--- config.mk ---
export PLATFORM = ihp-sg13g2
export DESIGN_NAME = fetch_stage
export DESIGN_NICKNAME = d
export VERILOG_FILES = /design/src/rtl/mips_pkg.sv /design/src/rtl/fetch_perf_ctr.sv /design/src/rtl/fetch_stage.sv
export SDC_FILE = /design/constraint.sdc
export NUM_CORES = 1
export LEC_CHECK = 0
export BUFFER_PORTS_ARGS = -buffer_cell sg13g2_buf_1
export CAP_MARGIN = 20
export CORE_MARGIN = 17
export CORE_UTILIZATION = 56
export CTS_BUF_LIST = sg13g2_buf_4 sg13g2_buf_8
export CTS_CLUSTER_SIZE = 7
export DETAILED_ROUTE_END_ITERATION = 16
export GPL_ROUTABILITY_DRIVEN = 1
export PLACE_DENSITY = 0.89
export SYNTH_ARGS = -nofsm -noshare
export SYNTH_HDL_FRONTEND = slang
export SYNTH_HIERARCHICAL = 1
export SYNTH_SLANG_ARGS = --single-unit
--- constraint.sdc ---
create_clock -name clk -period 2.83 [get_ports clk]
set_input_delay 0.4245 -clock clk [delete_from_list [all_inputs] [get_ports clk]]
set_output_delay 0.4245 -clock clk [all_outputs]
set_load 0.02 [all_outputs]
--- src/rtl/mips_pkg.sv ---
// mips_pkg: shared definitions for the MIPS32 pipeline.
//   PC_W        default PC / instruction-ROM byte-address width
//   NOP_INSTR   word used to fill a squashed pipeline slot
//   OP_J/OP_BEQ primary opcodes of the control-flow instructions
//   npc_sel_e   the action chosen by the fetch stage at each edge
package mips_pkg;

  localparam int PC_W = 10;

  localparam logic [31:0] NOP_INSTR = 32'h0000_0000;

  localparam logic [5:0] OP_J   = 6'b000010;
  localparam logic [5:0] OP_BEQ = 6'b000100;

  typedef enum logic [1:0] {
    SEQ,
    HOLD,
    REDIRECT_BR,
    REDIRECT_J
  } npc_sel_e;

endpackage

--- src/rtl/fetch_perf_ctr.sv ---
// fetch_perf_ctr: pair of enable-driven performance counters.
//   clk, reset        clock, asynchronous active-high reset
//   fetch_en          count one valid instruction written into IF/ID
//   stall_en          count one cycle spent in hold
//   fetch_count       running fetch total, wraps at 2^CNT_W
//   stall_count       running stall total, wraps at 2^CNT_W
module fetch_perf_ctr #(
  parameter int CNT_W = 32
) (
  input  logic             clk,
  input  logic             reset,
  input  logic             fetch_en,
  input  logic             stall_en,
  output logic [CNT_W-1:0] fetch_count,
  output logic [CNT_W-1:0] stall_count
);

  always_ff @(posedge clk or posedge reset) begin
    if (reset) begin
      fetch_count <= '0;
    end else if (fetch_en) begin
      fetch_count <= fetch_count + CNT_W'(1);
    end
  end

  always_ff @(posedge clk or posedge reset) begin
    if (reset) begin
      stall_count <= '0;
    end else if (stall_en) begin
      stall_count <= stall_count + CNT_W'(1);
    end
  end

endmodule

--- src/rtl/fetch_stage.sv ---
// fetch_stage: instruction-fetch stage of the 5-stage MIPS32 pipeline.
//   clk, reset        clock, asynchronous active-high reset
//   imem_addr         byte address to the combinational instruction ROM (= pc)
//   imem_data         instruction word returned by the ROM
//   stall             load-use hold from the hazard unit
//   branch_taken      beq resolved taken in EX
//   branch_pc_plus4   PC+4 of that branch
//   branch_offset     raw 16-bit branch immediate (word offset)
//   jump              j decoded in ID
//   jump_index        instr[25:0] of the jump
//   if_id_instr       registered instruction
//   if_id_pc_plus4    registered PC+4 of that instruction
//   if_id_valid       0 marks a bubble
//   fetch_count       valid instructions written into IF/ID
//   stall_count       cycles spent in hold
module fetch_stage #(
  parameter int PC_W  = mips_pkg::PC_W,
  parameter int CNT_W = 32
) (
  input  logic             clk,
  input  logic             reset,
  output logic [PC_W-1:0]  imem_addr,
  input  logic [31:0]      imem_data,
  input  logic             stall,
  input  logic             branch_taken,
  input  logic [PC_W-1:0]  branch_pc_plus4,
  input  logic [15:0]      branch_offset,
  input  logic             jump,
  input  logic [25:0]      jump_index,
  output logic [31:0]      if_id_instr,
  output logic [PC_W-1:0]  if_id_pc_plus4,
  output logic             if_id_valid,
  output logic [CNT_W-1:0] fetch_count,
  output logic [CNT_W-1:0] stall_count
);

  import mips_pkg::*;

  npc_sel_e        sel;
  logic [PC_W-1:0] pc;
  logic [PC_W-1:0] pc_plus4;
  logic [PC_W-1:0] br_target;
  logic [PC_W-1:0] j_target;
  logic [PC_W-1:0] pc_next;

  assign imem_addr = pc;
  assign pc_plus4  = pc + PC_W'(4);

  // Word offset is sign-extended and scaled to bytes before truncation to PC_W.
  assign br_target = branch_pc_plus4
                   + PC_W'({{14{branch_offset[15]}}, branch_offset, 2'b00});
  assign j_target  = PC_W'({jump_index, 2'b00});

  // A taken branch squashes whatever is stalled or jumping behind it, so it
  // outranks both; a held j keeps asserting jump until the stall drops.
  always_comb begin
    sel = SEQ;
    if (branch_taken) begin
      sel = REDIRECT_BR;
    end else if (stall) begin
      sel = HOLD;
    end else if (jump) begin
      sel = REDIRECT_J;
    end
  end

  always_comb begin
    pc_next = pc;
    case (sel)
      REDIRECT_BR: pc_next = br_target;
      REDIRECT_J:  pc_next = j_target;
      HOLD:        pc_next = pc;
      default:     pc_next = pc_plus4;
    endcase
    // Keep the PC word-aligned even if an upstream target is not.
    pc_next[1:0] = 2'b00;
  end

  always_ff @(posedge clk or posedge reset) begin
    if (reset) begin
      pc <= '0;
    end else begin
      pc <= pc_next;
    end
  end

  always_ff @(posedge clk or posedge reset) begin
    if (reset) begin
      if_id_instr    <= NOP_INSTR;
      if_id_pc_plus4 <= '0;
      if_id_valid    <= 1'b0;
    end else begin
      case (sel)
        SEQ: begin
          if_id_instr    <= imem_data;
          if_id_pc_plus4 <= pc_plus4;
          if_id_valid    <= 1'b1;
        end
        REDIRECT_BR, REDIRECT_J: begin
          if_id_instr <= NOP_INSTR;
          if_id_valid <= 1'b0;
        end
        default: ;
      endcase
    end
  end

  fetch_perf_ctr #(
    .CNT_W(CNT_W)
  ) u_perf (
    .clk        (clk),
    .reset      (reset),
    .fetch_en   (sel == SEQ),
    .stall_en   (sel == HOLD),
    .fetch_count(fetch_count),
    .stall_count(stall_count)
  );

endmodule

--- ihp-sg13g2_excerpts/config.mk ---
# Excerpt of ihp-sg13g2/config.mk
# A value set with ?= is a default, which the design's own settings replace.
export DONT_USE_CELLS += \
sg13g2_lgcp_1 \
sg13g2_sighold \
sg13g2_slgcp_1 \
sg13g2_dfrbp_2
export CORE_MARGIN ?= 17.5
export PLACE_DENSITY ?= 0.65
export MIN_ROUTING_LAYER    ?= Metal2
export MAX_ROUTING_LAYER    ?= Metal5
--- ihp-sg13g2_excerpts/tech.lef ---
# Excerpt of ihp-sg13g2/lef/sg13g2_tech.lef
LAYER Metal1
  TYPE ROUTING ;
  DIRECTION HORIZONTAL ;
  PITCH 0.42 ;
  WIDTH 0.16 ;
END Metal1
LAYER Metal2
  TYPE ROUTING ;
  DIRECTION VERTICAL ;
  PITCH 0.48 ;
  WIDTH 0.20 ;
END Metal2
LAYER Metal3
  TYPE ROUTING ;
  DIRECTION HORIZONTAL ;
  PITCH 0.42 ;
  WIDTH 0.20 ;
END Metal3
LAYER Metal4
  TYPE ROUTING ;
  DIRECTION VERTICAL ;
  PITCH 0.48 ;
  WIDTH 0.20 ;
END Metal4
LAYER Metal5
  TYPE ROUTING ;
  DIRECTION HORIZONTAL ;
  PITCH 0.42 ;
  WIDTH 0.20 ;
END Metal5
# Excerpt of ihp-sg13g2/lef/sg13g2_stdcell.lef
SITE CoreSite
  CLASS CORE ;
  SIZE 0.48 BY 3.78 ;
END CoreSite
--- ihp-sg13g2_excerpts/setRC.tcl ---
# Excerpt of ihp-sg13g2/setRC.tcl
# Resistance in kohm and capacitance in pF, per um of wire. Final timing uses extracted values instead.
set_layer_rc -layer Metal2 -resistance 2.53519E-03 -capacitance 1.69121E-04
set_layer_rc -layer Metal3 -resistance 1.54329E-03 -capacitance 1.82832E-04
set_layer_rc -layer Metal4 -resistance 6.31424E-04 -capacitance 1.66454E-04
set_layer_rc -layer Metal5 -resistance 6.84051E-04 -capacitance 8.57431E-05
set_wire_rc -signal -resistance 2.07259E-03 -capacitance 1.73072E-04
set_wire_rc -clock -resistance 2.48603E-03 -capacitance 1.44812E-04
--- ihp-sg13g2_excerpts/cells.lib ---
/* Excerpt of the cell library that the flow read, with its values unchanged. Cells: for some kinds
   of gate, the type with the most total area after synthesis of the first run. It also covers part
   of the worst setup path after layout of the first run. Delay tables are given for some arcs of
   that path. Where several tables fit an arc's edges, the slowest sets its delay; tables that set
   no delay on this path are left out. Other cells, attributes and tables are omitted. */
/* ihp-sg13g2/lib/sg13g2_stdcell_typ_1p20V_25C.lib */
library (sg13g2_stdcell_typ_1p20V_25C) {
  delay_model : table_lookup;
  capacitive_load_unit (1,pf);
  leakage_power_unit : "1pW";
  time_unit : "1ns";
  voltage_unit : "1V";
  nom_temperature : 25;
  nom_voltage : 1.2;
  operating_conditions (sg13g2_stdcell_typ_1p20V_25C) {
    process : 1;
    temperature : 25;
    voltage : 1.2;
  }
  lu_table_template (TIMING_DELAY_7x7ds1) {
    variable_1 : input_net_transition;
    variable_2 : total_output_net_capacitance;
  }
  cell (sg13g2_a22oi_1) {
    area : 10.8486;
    cell_leakage_power : 138.865;
    pin (Y) {
      direction : "output";
      function : "!((A1*A2)+(B1*B2))";
      max_capacitance : 0.3;
    }
    pin (A1) {
      direction : "input";
      capacitance : 0.00310361;
      rise_capacitance : 0.00308057;
      fall_capacitance : 0.00312665;
    }
    pin (A2) {
      direction : "input";
      capacitance : 0.00309569;
      rise_capacitance : 0.00314706;
      fall_capacitance : 0.00304433;
    }
    pin (B1) {
      direction : "input";
      capacitance : 0.00303787;
      rise_capacitance : 0.00317505;
      fall_capacitance : 0.0029007;
    }
    pin (B2) {
      direction : "input";
      capacitance : 0.00301539;
      rise_capacitance : 0.00307879;
      fall_capacitance : 0.002952;
    }
  }
  cell (sg13g2_dfrbpq_1) {
    area : 48.9888;
    cell_leakage_power : 510.516;
    pin (Q) {
      direction : "output";
      function : "IQ";
      max_capacitance : 0.3;
      timing () {
        related_pin : "CLK";
        timing_sense : non_unate;
        timing_type : rising_edge;
        cell_rise (TIMING_DELAY_7x7ds1) {
          index_1 ("0.0186, 0.0966, 0.174, 0.3294, 0.6408, 1.263, 2.5074");
          index_2 ("0.001, 0.0234, 0.039, 0.0648, 0.108, 0.18, 0.3");
          values ( \
            "0.156312, 0.221556, 0.264872, 0.336742, 0.456284, 0.655461, 0.98727", \
            "0.193883, 0.259702, 0.303134, 0.374646, 0.494267, 0.693571, 1.02603", \
            "0.219552, 0.28525, 0.328671, 0.400172, 0.519756, 0.718981, 1.05283", \
            "0.258003, 0.323679, 0.367198, 0.438686, 0.558207, 0.75734, 1.0894", \
            "0.313349, 0.378983, 0.422406, 0.494019, 0.613563, 0.812697, 1.14462", \
            "0.389671, 0.455303, 0.498808, 0.570266, 0.689911, 0.889149, 1.22102", \
            "0.492522, 0.55849, 0.601935, 0.673454, 0.793027, 0.992345, 1.32417" \
          );
        }
      }
    }
    pin (CLK) {
      direction : "input";
      capacitance : 0.00276968;
      rise_capacitance : 0.00296935;
      fall_capacitance : 0.00253673;
    }
    pin (D) {
      direction : "input";
      capacitance : 0.00141962;
      rise_capacitance : 0.00140953;
      fall_capacitance : 0.00142972;
    }
    pin (RESET_B) {
      direction : "input";
      capacitance : 0.00508666;
      rise_capacitance : 0.00509659;
      fall_capacitance : 0.00507838;
    }
    ff (IQ,IQN) {
      clear : "RESET_B'";
      clocked_on : "CLK";
      next_state : "D";
    }
  }
  cell (sg13g2_xnor2_1) {
    area : 14.5152;
    cell_leakage_power : 194.767;
    pin (Y) {
      direction : "output";
      function : "!(A^B)";
      max_capacitance : 0.3;
      timing () {
        related_pin : "B";
        timing_sense : positive_unate;
        timing_type : combinational;
        when : "A";
        cell_fall (TIMING_DELAY_7x7ds1) {
          index_1 ("0.0186, 0.0966, 0.174, 0.3294, 0.6408, 1.263, 2.5074");
          index_2 ("0.001, 0.0234, 0.039, 0.0648, 0.108, 0.18, 0.3");
          values ( \
            "0.0719399, 0.16319, 0.226812, 0.332832, 0.510714, 0.807499, 1.30246", \
            "0.103958, 0.197621, 0.261463, 0.36738, 0.544958, 0.841922, 1.3369", \
            "0.124748, 0.219568, 0.283388, 0.389361, 0.566959, 0.863857, 1.35867", \
            "0.154555, 0.252014, 0.315671, 0.421833, 0.598694, 0.895938, 1.39053", \
            "0.19492, 0.296388, 0.360298, 0.466335, 0.643191, 0.939194, 1.43381", \
            "0.244924, 0.354675, 0.419307, 0.524735, 0.701758, 0.997893, 1.49123", \
            "0.304219, 0.432399, 0.497355, 0.60497, 0.782212, 1.07803, 1.5721" \
          );
        }
      }
    }
    pin (A) {
      direction : "input";
      capacitance : 0.00562179;
      rise_capacitance : 0.00565498;
      fall_capacitance : 0.0055886;
    }
    pin (B) {
      direction : "input";
      capacitance : 0.00508831;
      rise_capacitance : 0.00510961;
      fall_capacitance : 0.00506701;
    }
  }
}
# Word-level counts from Yosys, hierarchy flattened
# Index checks and enable logic that the tools add are counted.
# op_classes
n_reduce_logical	3
mux	6
n_eq_ne	3
n_addsub	4
# ops
cell	count
32-bit by 1-bit adder with 32-bit output (second input constant)	2
32-bit one-hot mux with 2 select lines	1
10-bit one-hot mux with 3 select lines	1
10-bit adder	1
10-bit by 3-bit adder with 10-bit output (second input constant)	1
2-bit two-way mux	3
2-bit equality test (second input constant)	2
2-bit by 1-bit equality test with 1-bit output (second input constant)	1
2-bit zero test	1
1-bit one-hot mux with 2 select lines	1
2-bit nonzero test	1
2-bit OR reduction	1
# totals
output_inout_bits	117
inputBits	89
regBits	115

# Depth between registers and ports, before layout
# Gate-level depths: netlist of the first run.
# depth
depth_word	6
ltp_mapped	9

# Hierarchy
# The synthesis of the first run kept the hierarchy.
# by_module_without_submodules
module	cells_each	seq_area_each_um2	instances	area_per_inst_um2
fetch_perf_ctr	238	3135.3	1	5181.9
fetch_stage	274	2400.5	1	4598.2

# Worst setup path before layout of the first run
# OpenSTA, ideal clock, no wires.
# synth_path
path_type	input port to flip-flop
startpoint	in jump
endpoint	reg u_perf.fetch_count[31]
path_stages	8
required_ns	2.706
path_slack_ns	0.929
t_arrival_ns	1.776
path_cell_list	nor3_2 buf_1 buf_1 nand4_1 nor2_2 buf_2 nand4_1 xnor2_1
# synth_via
elab_chain_len	4
# synth_rtl
element	line_no	source
from (decl)	fetch_stage.sv:28	input logic jump,
2-bit two-way mux	fetch_stage.sv:62	end else if (jump) begin
2-bit two-way mux	fetch_stage.sv:60	end else if (stall) begin
2-bit two-way mux	fetch_stage.sv:58	if (branch_taken) begin
2-bit zero test	fetch_stage.sv:113	.fetch_en (sel == SEQ),
to (signal assigned)	fetch_perf_ctr.sv:22	fetch_count <= fetch_count + CNT_W'(1);
to (decl)	fetch_perf_ctr.sv:14	output logic [CNT_W-1:0] fetch_count,
# No other way between the ends.
# A chain may end at the register's enable or synchronous reset.

# Final worst setup path of the first run
# layout_path
startpoint	reg u_perf.stall_count[2]
endpoint	reg u_perf.stall_count[25]
# layout_via
elab_chain_len	1
# layout_rtl
element	line_no	source
from (decl)	fetch_perf_ctr.sv:15	output logic [CNT_W-1:0] stall_count
from (signal assigned)	fetch_perf_ctr.sv:30	stall_count <= stall_count + CNT_W'(1);
32-bit by 1-bit adder with 32-bit output	fetch_perf_ctr.sv:30	
# No other way between the ends.

# Use of the excerpt's cells after synthesis of the first run
# synth_cell_usage
cell	count	area_um2
dfrbpq_1	113	5535.7
xnor2_1	67	972.5
a22oi_1	35	379.7
other types (30)	297	2892.2
all cells	512	9780.1

# Cell delays on the worst setup path of the routed design of the first run
# Extracted parasitics: loads include the wires, and delays are computed at the effective capacitance, not at the whole load.
# layout_path_start
path_type	flip-flop to flip-flop
launch_clock_arrival_ns	0.4179
# layout_arcs
cell	pins	edge_in_out	input_wire_delay_ns	in_slew_ns	fanout	output_load_pF	cell_delay_ns
dfrbpq_1	CLK to Q	rise to rise	0.0000	0.0395	3	0.0202	0.2223
nand4_1	D to Y	rise to fall	0.0002	0.0894	6	0.0293	0.3334
nor4_2	A to Y	fall to rise	0.0002	0.3410	8	0.0353	0.3948
buf_1	A to X	rise to rise	0.0006	0.3525	6	0.0279	0.2186
nand4_1	C to Y	rise to fall	0.0003	0.1216	1	0.0113	0.1958
xnor2_1	B to Y	fall to fall	0.0002	0.1620	1	0.0060	0.1424
# layout_capture
t_arrival_ns	1.9270
required_ns	3.1261
path_slack_ns	1.1992

==> metrics, run 1 <==
area leader, netlist=dfrbpq_1; Commonest cells post-synth=dfrbpq_1 (113), xnor2_1 (67), inv_1 (44); Final Util=71.7%; initial antenna violation count=0; Tmin final=1630 ps; Yosys top cell area share=56.6%; clock root cell=buf_4; Hold WS=182 ps; count leader, synth=dfrbpq_1; first drt pass iteration count=5; YS warnings=4; VDD IR max=3.57 mV; via count=4,624; Core Region=0.0169 sq mm; Filler Cell Count=between 700 and 800; PostCTS Resize Cnt=0; cell internal pwr=3.33 mW; Post-synth top flop=dfrbpq_1; CTS tree=done; Min-Delay Path Class=in -> reg; Post-Place Cells=around 720; number of cell rows=34; total track usage=about a tenth; Routed WL=20,400 um; CTS buffer count=49; final setup TNS=0 ps; Worst Tran Pin Value=about 440 ps; DRT iter0 DRCs=286; Clock transition at path regs=40 ps; ratio of cells with drive above 1 in the final layout=7.57%; fin crit share=between 50% and 60%; Area growth, synth to finish=24.0%; combinational power share=a little under a tenth; mapped cell area=0.00978 sq mm; maximum fanout along the worst path=8; Sw Ratio=20.0%; H-tree Lvls=5; Ports=206; vias in the first global route=4,745; clock share of power=32.5%; Synth Register Bits=113; pwr dens=344 mW/mm^2; final setup margin=approximately 1200 ps; Die ar.=around 0.028 sq mm; Hold Buf Count CTS=0; largest net degree at the start of global routing=17; Routed WL per cell=26.2 um; clock latency on the worst-skew pair=420 ps; dpl ws=between 700 and 800 ps; Setup CP Type=reg -> reg; switching pwr=0.834 mW; CP arrival=1930 ps; vias per cell=5.94; Worst Setup Start Kind=flip-flop; CTS Sinks=113; Nets=855; DP Wirelength=15,900 um; RSZ-0062 raised after global routing=false; fmax=0.613 GHz; Power Total=about 4.2 mW; Synth Instances=roughly 510; Post-CTS Setup Inserts=0; max_cap viols=0; Setup violations, final=0; fin cells=approximately 780; # DRC=0; Port Buf Inserts=173; total gr overflow=0; Post-DP Area=0.0112 sq mm; outcome=complete, but fails checks; Hold Vio Cnt, Final=0; Seq pwr share=58.0%; routability congestion estimate=0.566; starting density of the core=a little under 60%; Synth cell types=33; # diodes=0; Max Buffers Root-to-Sink=3; global-route wire length before repair=32,500 um; Die Y=166 um; Setup Skew=14.8 ps; max-fanout violation count=1; P_leak=374 nW; Worst Path Required=roughly 3100 ps; ranking of synthesized cells by area=dfrbpq_1 (57%), xnor2_1 (9.9%), a22oi_1 (3.9%), nand4_1 (3.6%), nand3_1 (2.9%); n_taps=0; Synth Area per Inst=19.1 sq um; Slew HR=82.4%; Post-DRT Antenna Nets=0; Die W=between 150 and 200 um; Max Transition Viols Final=0; critical path capture point type=flip-flop; sequential cell area fraction in the yosys report=56.6%; fin area=0.0121 sq mm; failing checks=max-fanout violations
## registers in the layout, indices dropped and copies added (netlist names)
name and flops:
if_id_instr 32, if_id_pc_plus4 8, if_id_valid 1, imem_addr 8, u_perf/fetch_count 32, u_perf/stall_count 32
## area by class of cell
cell class                      count  area, sq um  area share (%)
Clock buffer                       49          856            7.06
Clock inverter                     15         81.6           0.673
Inverter                           44          240            1.97
Multi-Input combinational cell    332         3770            31.1
Sequential cell                   113         5540            45.6
Tie cell                            4         29.0           0.239
Timing Repair Buffer              222         1610            13.3
## critical path: stages, from the launching register on
cell and delay, ps:
dfrbpq_1 220, nand4_1 330, nor4_2 390, buf_1 220, nand4_1 200, xnor2_1 140
## final timing paths
| path | startpoint | endpoint | slack, ps | cells after the start |
|---|---|---|---|---|
| worst max-delay path | u_perf/stall_count[2] | u_perf/stall_count[25] | 1200 | 5 |
| worst min-delay path | imem_data[18] | if_id_instr[18] | 180 | 3 |
| worst max register to register | u_perf/stall_count[2] | u_perf/stall_count[25] | 1200 | 5 |
| worst min register to register | u_perf/fetch_count[18] | u_perf/fetch_count[18] | 290 | 1 |
| max in group asynchronous | reset | u_perf/fetch_count[22] | 1850 | 5 |
| min in group asynchronous | reset | if_id_instr[19] | 290 | 2 |
## layer usage
metal	part of all wire, %	wire (um)	GRT usage [%]	up-vias
Metal1	-	-	-	2407
Metal2	55	11200	26.8	2111
Metal3	43	8720	14.6	106
Metal4	2.6	527	0.0329	0
Metal5	0	0	0	-
## placed cells by master, fill, tap and decap left out, types with 7 or more instances in the layout
cell type,netlist,final
a21oi_1,16,16
buf_1,16,222
xor2_1,17,17
nor2_1,22,22
a22oi_1,35,35
mux2_1,7,7
nand2_1,24,24
xnor2_1,67,67
buf_8,3,16
o21ai_1,13,13
dfrbpq_1,113,113
and3_1,8,8
nor3_1,12,12
inv_1,44,59
nand3_1,31,31
nand4_1,32,32
buf_4,2,33
and2_1,13,13
## cells by family after synthesis
kind of cell,after synthesis,share of synthesized area (%)
compound gates,74,7.95
xor+xnor,84,12.5
buf+inv,66,4.75
flops,113,56.6
mux,9,1.71
other cells,1,0.0742
simple gates,165,16.5
## power by group through the flow
stage,Clock (mW),Combinational [mW],Sequential [mW]
5_1_grt,1.46,0.433,2.43
3_3_place_gp,0,0.386,2.43
6_report,1.36,0.395,2.42
2_1_floorplan,0,0.169,2.50
3_5_place_dp,0,0.399,2.44
4_1_cts,1.37,0.401,2.42
No activity file was read; power rests on OpenSTA's default activity.
==> run 2, diff against run 1 <==
- CORE_UTILIZATION: 56 -> 52
- PLACE_DENSITY: 0.89 -> 0.83
- clock period: 2.83 -> 1.6 ns (I/O delays scaled with it)
==> run 2 against run 1 <==
Non-clock buffer count up 29. Critical path depth shrank 1. Sequential power is 77% higher. Utilization is 2.3 points lower. Largest cell class unchanged. The flow still finishes with violations (max-fanout violations). Power is 78% higher. Die area is 6.1% higher.
==> metrics, run 2 (synthesis gave the netlist of run 1 again) <==
multi-input logic area=0.00377 sq mm (unchanged); global-route wire length before repair=33,800 um (+3.8%); most frequent cells in the layout=buf_1 (220), dfrbpq_1 (113), xnor2_1 (67); Port Buf Inserts=173 (unchanged); routability congestion estimate=0.567 (+0.28%); clock root cell=buf_4; Max Used Layer=Metal4; number of cell rows=35 (+2.9%); first drt pass iteration count=4 (-1); Sw Ratio=20.2% (+0.21 points); VDD IR max=5.53 mV (+55%); failing checks=max-fanout violations; final setup margin=163 ps (-1040 ps); fin area=0.0126 sq mm (+3.6%); Final Util=69.4% (-2.3 points); Routed Metal4 length=611 um (+16%); largest registers=if_id_instr (32), u_perf/fetch_count (32), u_perf/stall_count (32); vias per cell=5.88 (-0.92%); wire length on Metal2=12,100 um (+8.5%); Setup CP Type=reg -> reg; starting density of the core=54.0% (-3.8 points); switching pwr=1.50 mW (+80%); Post-Place Cells=720 (+0.70%); n_taps=0 (unchanged); cell internal pwr=5.93 mW (+78%); WL Metal3=9120 um (+4.6%); Sequential Area=0.00554 sq mm (unchanged); Power Total=7.43 mW (+78%); clock share of power=32.3% (-0.2 points); Worst Setup Start Kind=flip-flop; max-fanout violation count=1 (unchanged); initial antenna violation count=0 (unchanged); DRT iter0 DRCs=328 (+15%); worst r2r dst=u_perf/fetch_count[28]; Routed WL per cell=27.0 um (+3.2%); Hold WS=14.5 ps (-167 ps); combinational power share=10.1% (+0.6 points); Die W=171 um (+3.0%); hold path cells=3 (unchanged); clock latency on the worst-skew pair=420 ps (about the same); via count=4,752 (+2.8%); CTS tree=done; Post-CTS Setup Inserts=0 (unchanged); FF-to-FF setup slack=160 ps (-1040 ps); dpl ws=75.4 ps (-691 ps); worst r2r src=u_perf/fetch_count[9]; Die ar.=0.0293 sq mm (+6.1%); Min-Delay Path Class=in -> reg; Slew HR=80.4% (-1.9 points); ratio of cells with drive above 1 in the final layout=8.17% (+0.59 points); outcome=complete, but fails checks; Setup Skew=7.86 ps (-6.95 ps); max_cap viols=0 (unchanged); total track usage=10.0% (+0.022 points); # diodes=0 (unchanged); fin cells=808 (+3.7%); maximum fanout along the worst path=5 (-3); fmax=0.696 GHz (+13%); Area growth, synth to finish=28.5%; Clock transition at path regs=40 ps (about the same); R2R depth=4 (-1); Filler Cell Count=821 (+10%); Setup violations, final=0 (unchanged); Routed WL=21,800 um (+7.0%); total gr overflow=0 (unchanged); critical path capture point type=flip-flop; Hold Vio Cnt, Final=0 (unchanged); final setup TNS=0 ps (unchanged); Seq pwr share=57.6% (-0.4 points); CP arrival=1730 ps (-200 ps); pwr dens=591 mW/mm^2 (+72%); Max Transition Viols Final=0 (unchanged); vias in the first global route=4,856 (+2.3%); Nets=884 (+3.4%); # DRC=0 (unchanged); DP Wirelength=16,100 um (+1.3%); Worst Path Required=1890 ps (-1240 ps); Die Y=171 um (+3.0%); Worst Tran Pin Value=490 ps (+48.1 ps); CTS Sinks=113 (unchanged); P_leak=427 nW (+14%); Crit. Startpoint=u_perf/fetch_count[9]; RSZ-0062 raised after global routing=false; commonest non-fill, non-tap cell in the layout=buf_1; Post-DRT Antenna Nets=0 (unchanged); Post-DP Area=0.0112 sq mm (+0.44%); largest net degree at the start of global routing=17 (unchanged); H-tree Lvls=5 (unchanged); Tmin final=1440 ps (-194 ps); Ports=206 (unchanged); fin crit share=89.8% (+32 points); Max Buffers Root-to-Sink=3 (unchanged); Core Region=0.0181 sq mm (+7.1%); Hold Path End=if_id_instr[6]; Hold Startpoint=imem_data[6]; CTS buffer count=49 (unchanged)
run 2: power by group through the flow:
stage	combinational, mW	clock (mW)	sequential, mW
6_report	0.750	2.40	4.28
2_1_floorplan	0.300	0	4.43
4_1_cts	0.751	2.42	4.28
3_3_place_gp	0.693	0	4.30
3_5_place_dp	0.716	0	4.32
5_1_grt	0.815	2.58	4.30
run 2: worst max-delay path by stage:
stage	end	slack [ps]	cells past startpoint
after detailed placement	u_perf/stall_count[10]	80	8
after CTS	u_perf/fetch_count[28]	170	4
after floorplan	u_perf/fetch_count[31]	20	8
after global placement	u_perf/stall_count[13]	100	8
final	u_perf/fetch_count[28]	160	4
after global routing	u_perf/fetch_count[28]	50	4
run 2: worst max-delay path: stages, from the launching register on:
cell and delay, ps:
dfrbpq_1 230, nand3_1 210, nor4_1 480, nand4_1 260
xnor2_1 140
run 2: metal layers:
metal | GRT usage (%) | vias to the layer above
Metal1 | - | 2449
Metal2 | 26.9 | 2199
Metal3 | 14.6 | 104
Metal4 | 0 | 0
Metal5 | 0 | -
run 2: timing repair:
action | 4_1_cts | 5_1_grt
hold endpoints to repair | 21 | 3
hold buffers | 21 | 3
resized for setup | 0 | 0
run 2: layout make-up:
type	count	area share (%)
Clock buffer	49	6.81
Clock inverter	15	0.650
Inverter	44	1.91
Multi-Input combinational cell	332	30.0
Sequential cell	113	44.0
Tie cell	4	0.231
Timing Repair Buffer	251	16.3
==> run 3, diff against run 2 <==
- CORE_UTILIZATION: 52 -> 47
- PLACE_DENSITY: 0.83 -> 0.79
- clock period: 1.6 -> 1.3 ns (I/O delays scaled with it)
==> run 3 against run 2 <==
The flow still finishes with violations (max-fanout violations). Die area is 8.5% higher. First-iteration DRC count fell by 3.7%. Clock power grew 68%. Maximum frequency grew 17%. Count of clock-buffer cells in the layout unchanged. Critical endpoint unchanged.
==> metrics, run 3 (synthesis gave the netlist of run 1 again) <==
Die W=178 um (+4.2%); most frequent cells in the layout=buf_1 (243), dfrbpq_1 (113), xnor2_1 (67); Tmin final=1220 ps (-213 ps); fmax=0.817 GHz (+17%); CTS tree=done; final setup TNS=0 ps (unchanged); Max Transition Viols Final=0 (unchanged); H-tree Lvls=5 (unchanged); max-fanout violation count=1 (unchanged); Routed WL per cell=26.5 um (-2.0%); CP arrival=1390 ps (-340 ps); maximum fanout along the worst path=5 (unchanged); failing checks=max-fanout violations; outcome=complete, but fails checks; Port Buf Inserts=173 (unchanged); ratio of cells with drive above 1 in the final layout=9.57% (+1.4 points); DP Wirelength=16,900 um (+4.8%); pwr dens=798 mW/mm^2 (+35%); Hold Vio Cnt, Final=0 (unchanged); Worst Setup Start Kind=flip-flop; VDD IR max=24.6 mV (+350%); critical path capture point type=flip-flop; Setup violations, final=0 (unchanged); clock root cell=buf_8; vias in the first global route=4,950 (+1.9%); Hold WS=76.0 ps (+61.5 ps); # diodes=0 (unchanged); Worst Tran Pin Value=248 ps (-242 ps); Core Region=0.0201 sq mm (+11%); Final Util=63.8% (-5.7 points); total gr overflow=0 (unchanged); clock latency on the worst-skew pair=290 ps (-130 ps); largest net degree at the start of global routing=17 (unchanged); Hold Startpoint=imem_data[9]; total track usage=9.20% (-0.82 points); P_leak=538 nW (+26%); DRT iter0 DRCs=316 (-3.7%); Post-Place Cells=745 (+3.5%); Post-DRT Antenna Nets=0 (unchanged); Setup Skew=7.10 ps (-0.765 ps); Min-Delay Path Class=in -> reg; CTS Sinks=113 (unchanged); number of cell rows=37 (+5.7%); Area growth, synth to finish=30.9%; Nets=891 (+0.79%); CTS buffer count=49 (unchanged); Routed WL=21,600 um (-1.1%); commonest non-fill, non-tap cell in the layout=buf_1; global-route wire length before repair=33,700 um (about the same); Clock transition at path regs=20 ps (-20 ps); fin cells=815 (+0.87%); worst r2r src=u_perf/fetch_count[12]; Die Y=178 um (+4.2%); routability congestion estimate=0.585 (+3.2%); max_cap viols=0 (unchanged); Power Total=10.2 mW (+37%); n_taps=0 (unchanged); # DRC=0 (unchanged); Max Buffers Root-to-Sink=3 (unchanged); Hold Buf Count CTS=0 (-100%); Ports=206 (unchanged); fin crit share=94.1% (+4.3 points); Slew HR=90.1% (+9.6 points); largest registers=if_id_instr (32), u_perf/fetch_count (32), u_perf/stall_count (32); Die ar.=0.0318 sq mm (+8.5%); FF-to-FF setup slack=80 ps (-90 ps); R2R depth=5 (+1); Worst Path Required=1470 ps (-420 ps); initial antenna violation count=0 (unchanged); hold path cells=3 (unchanged); Hold Path End=if_id_instr[9]; vias per cell=5.93 (+0.77%); via count=4,830 (+1.6%); worst r2r dst=u_perf/fetch_count[28]; Setup CP Type=reg -> reg; starting density of the core=48.7% (-5.3 points); first drt pass iteration count=5 (+1)
-- run 3: through the flow --
step | setup slack (ps) | cell area, sq um
after floorplan | -164 | 9940
after global placement | -66.7 | 11500
after detailed placement | -157 | 11500
after CTS | 53.5 | 12800
after global routing | -69.6 | 12800
final | 76.1 | 12800
-- run 3: report_power, final --
group          switching (mW)  internal (mW)
combinational           0.569          0.345
clock                    1.25           2.78
sequential              0.177           5.09
total                    2.00           8.22
-- run 3: layout make-up --
cell class	instances	area, sq um
flip-flops and latches	113	5540
fillers	1004	7270
repair buffers	258	1970
clock inverters	15	81.6
tie cells	4	29.0
inverters	44	241
multi-input cells	332	3790
clock buffers	49	1160
-- run 3: worst max path at each step --
| stage | startpoint | cells past startpoint | to |
|---|---|---|---|
| after floorplan | branch_taken | 9 | u_perf/stall_count[28] |
| after global placement | stall | 9 | u_perf/fetch_count[13] |
| after detailed placement | stall | 9 | u_perf/fetch_count[14] |
| after CTS | u_perf/fetch_count[4] | 5 | u_perf/fetch_count[14] |
| after global routing | u_perf/fetch_count[12] | 5 | u_perf/fetch_count[28] |
| final | u_perf/fetch_count[12] | 5 | u_perf/fetch_count[28] |
-- run 3: per-layer routing --
metal	wire, um	track usage, %	vias up
Metal5	0	0	-
Metal4	769	0.284	0
Metal3	9120	13.5	128
Metal2	11700	24.2	2229
Metal1	-	-	2473
-- run 3: repair_timing --
action	CTS	global route
setup buffers	0	6
setup endpoints to repair	0	6
resized for setup	0	0
-- run 3: critical path: stages, from the launching register on --
cell      delay, ps
dfrbpq_1        230
nand4_1         190
nor4_1          230
buf_1           170
nand4_1         160
xnor2_1         120
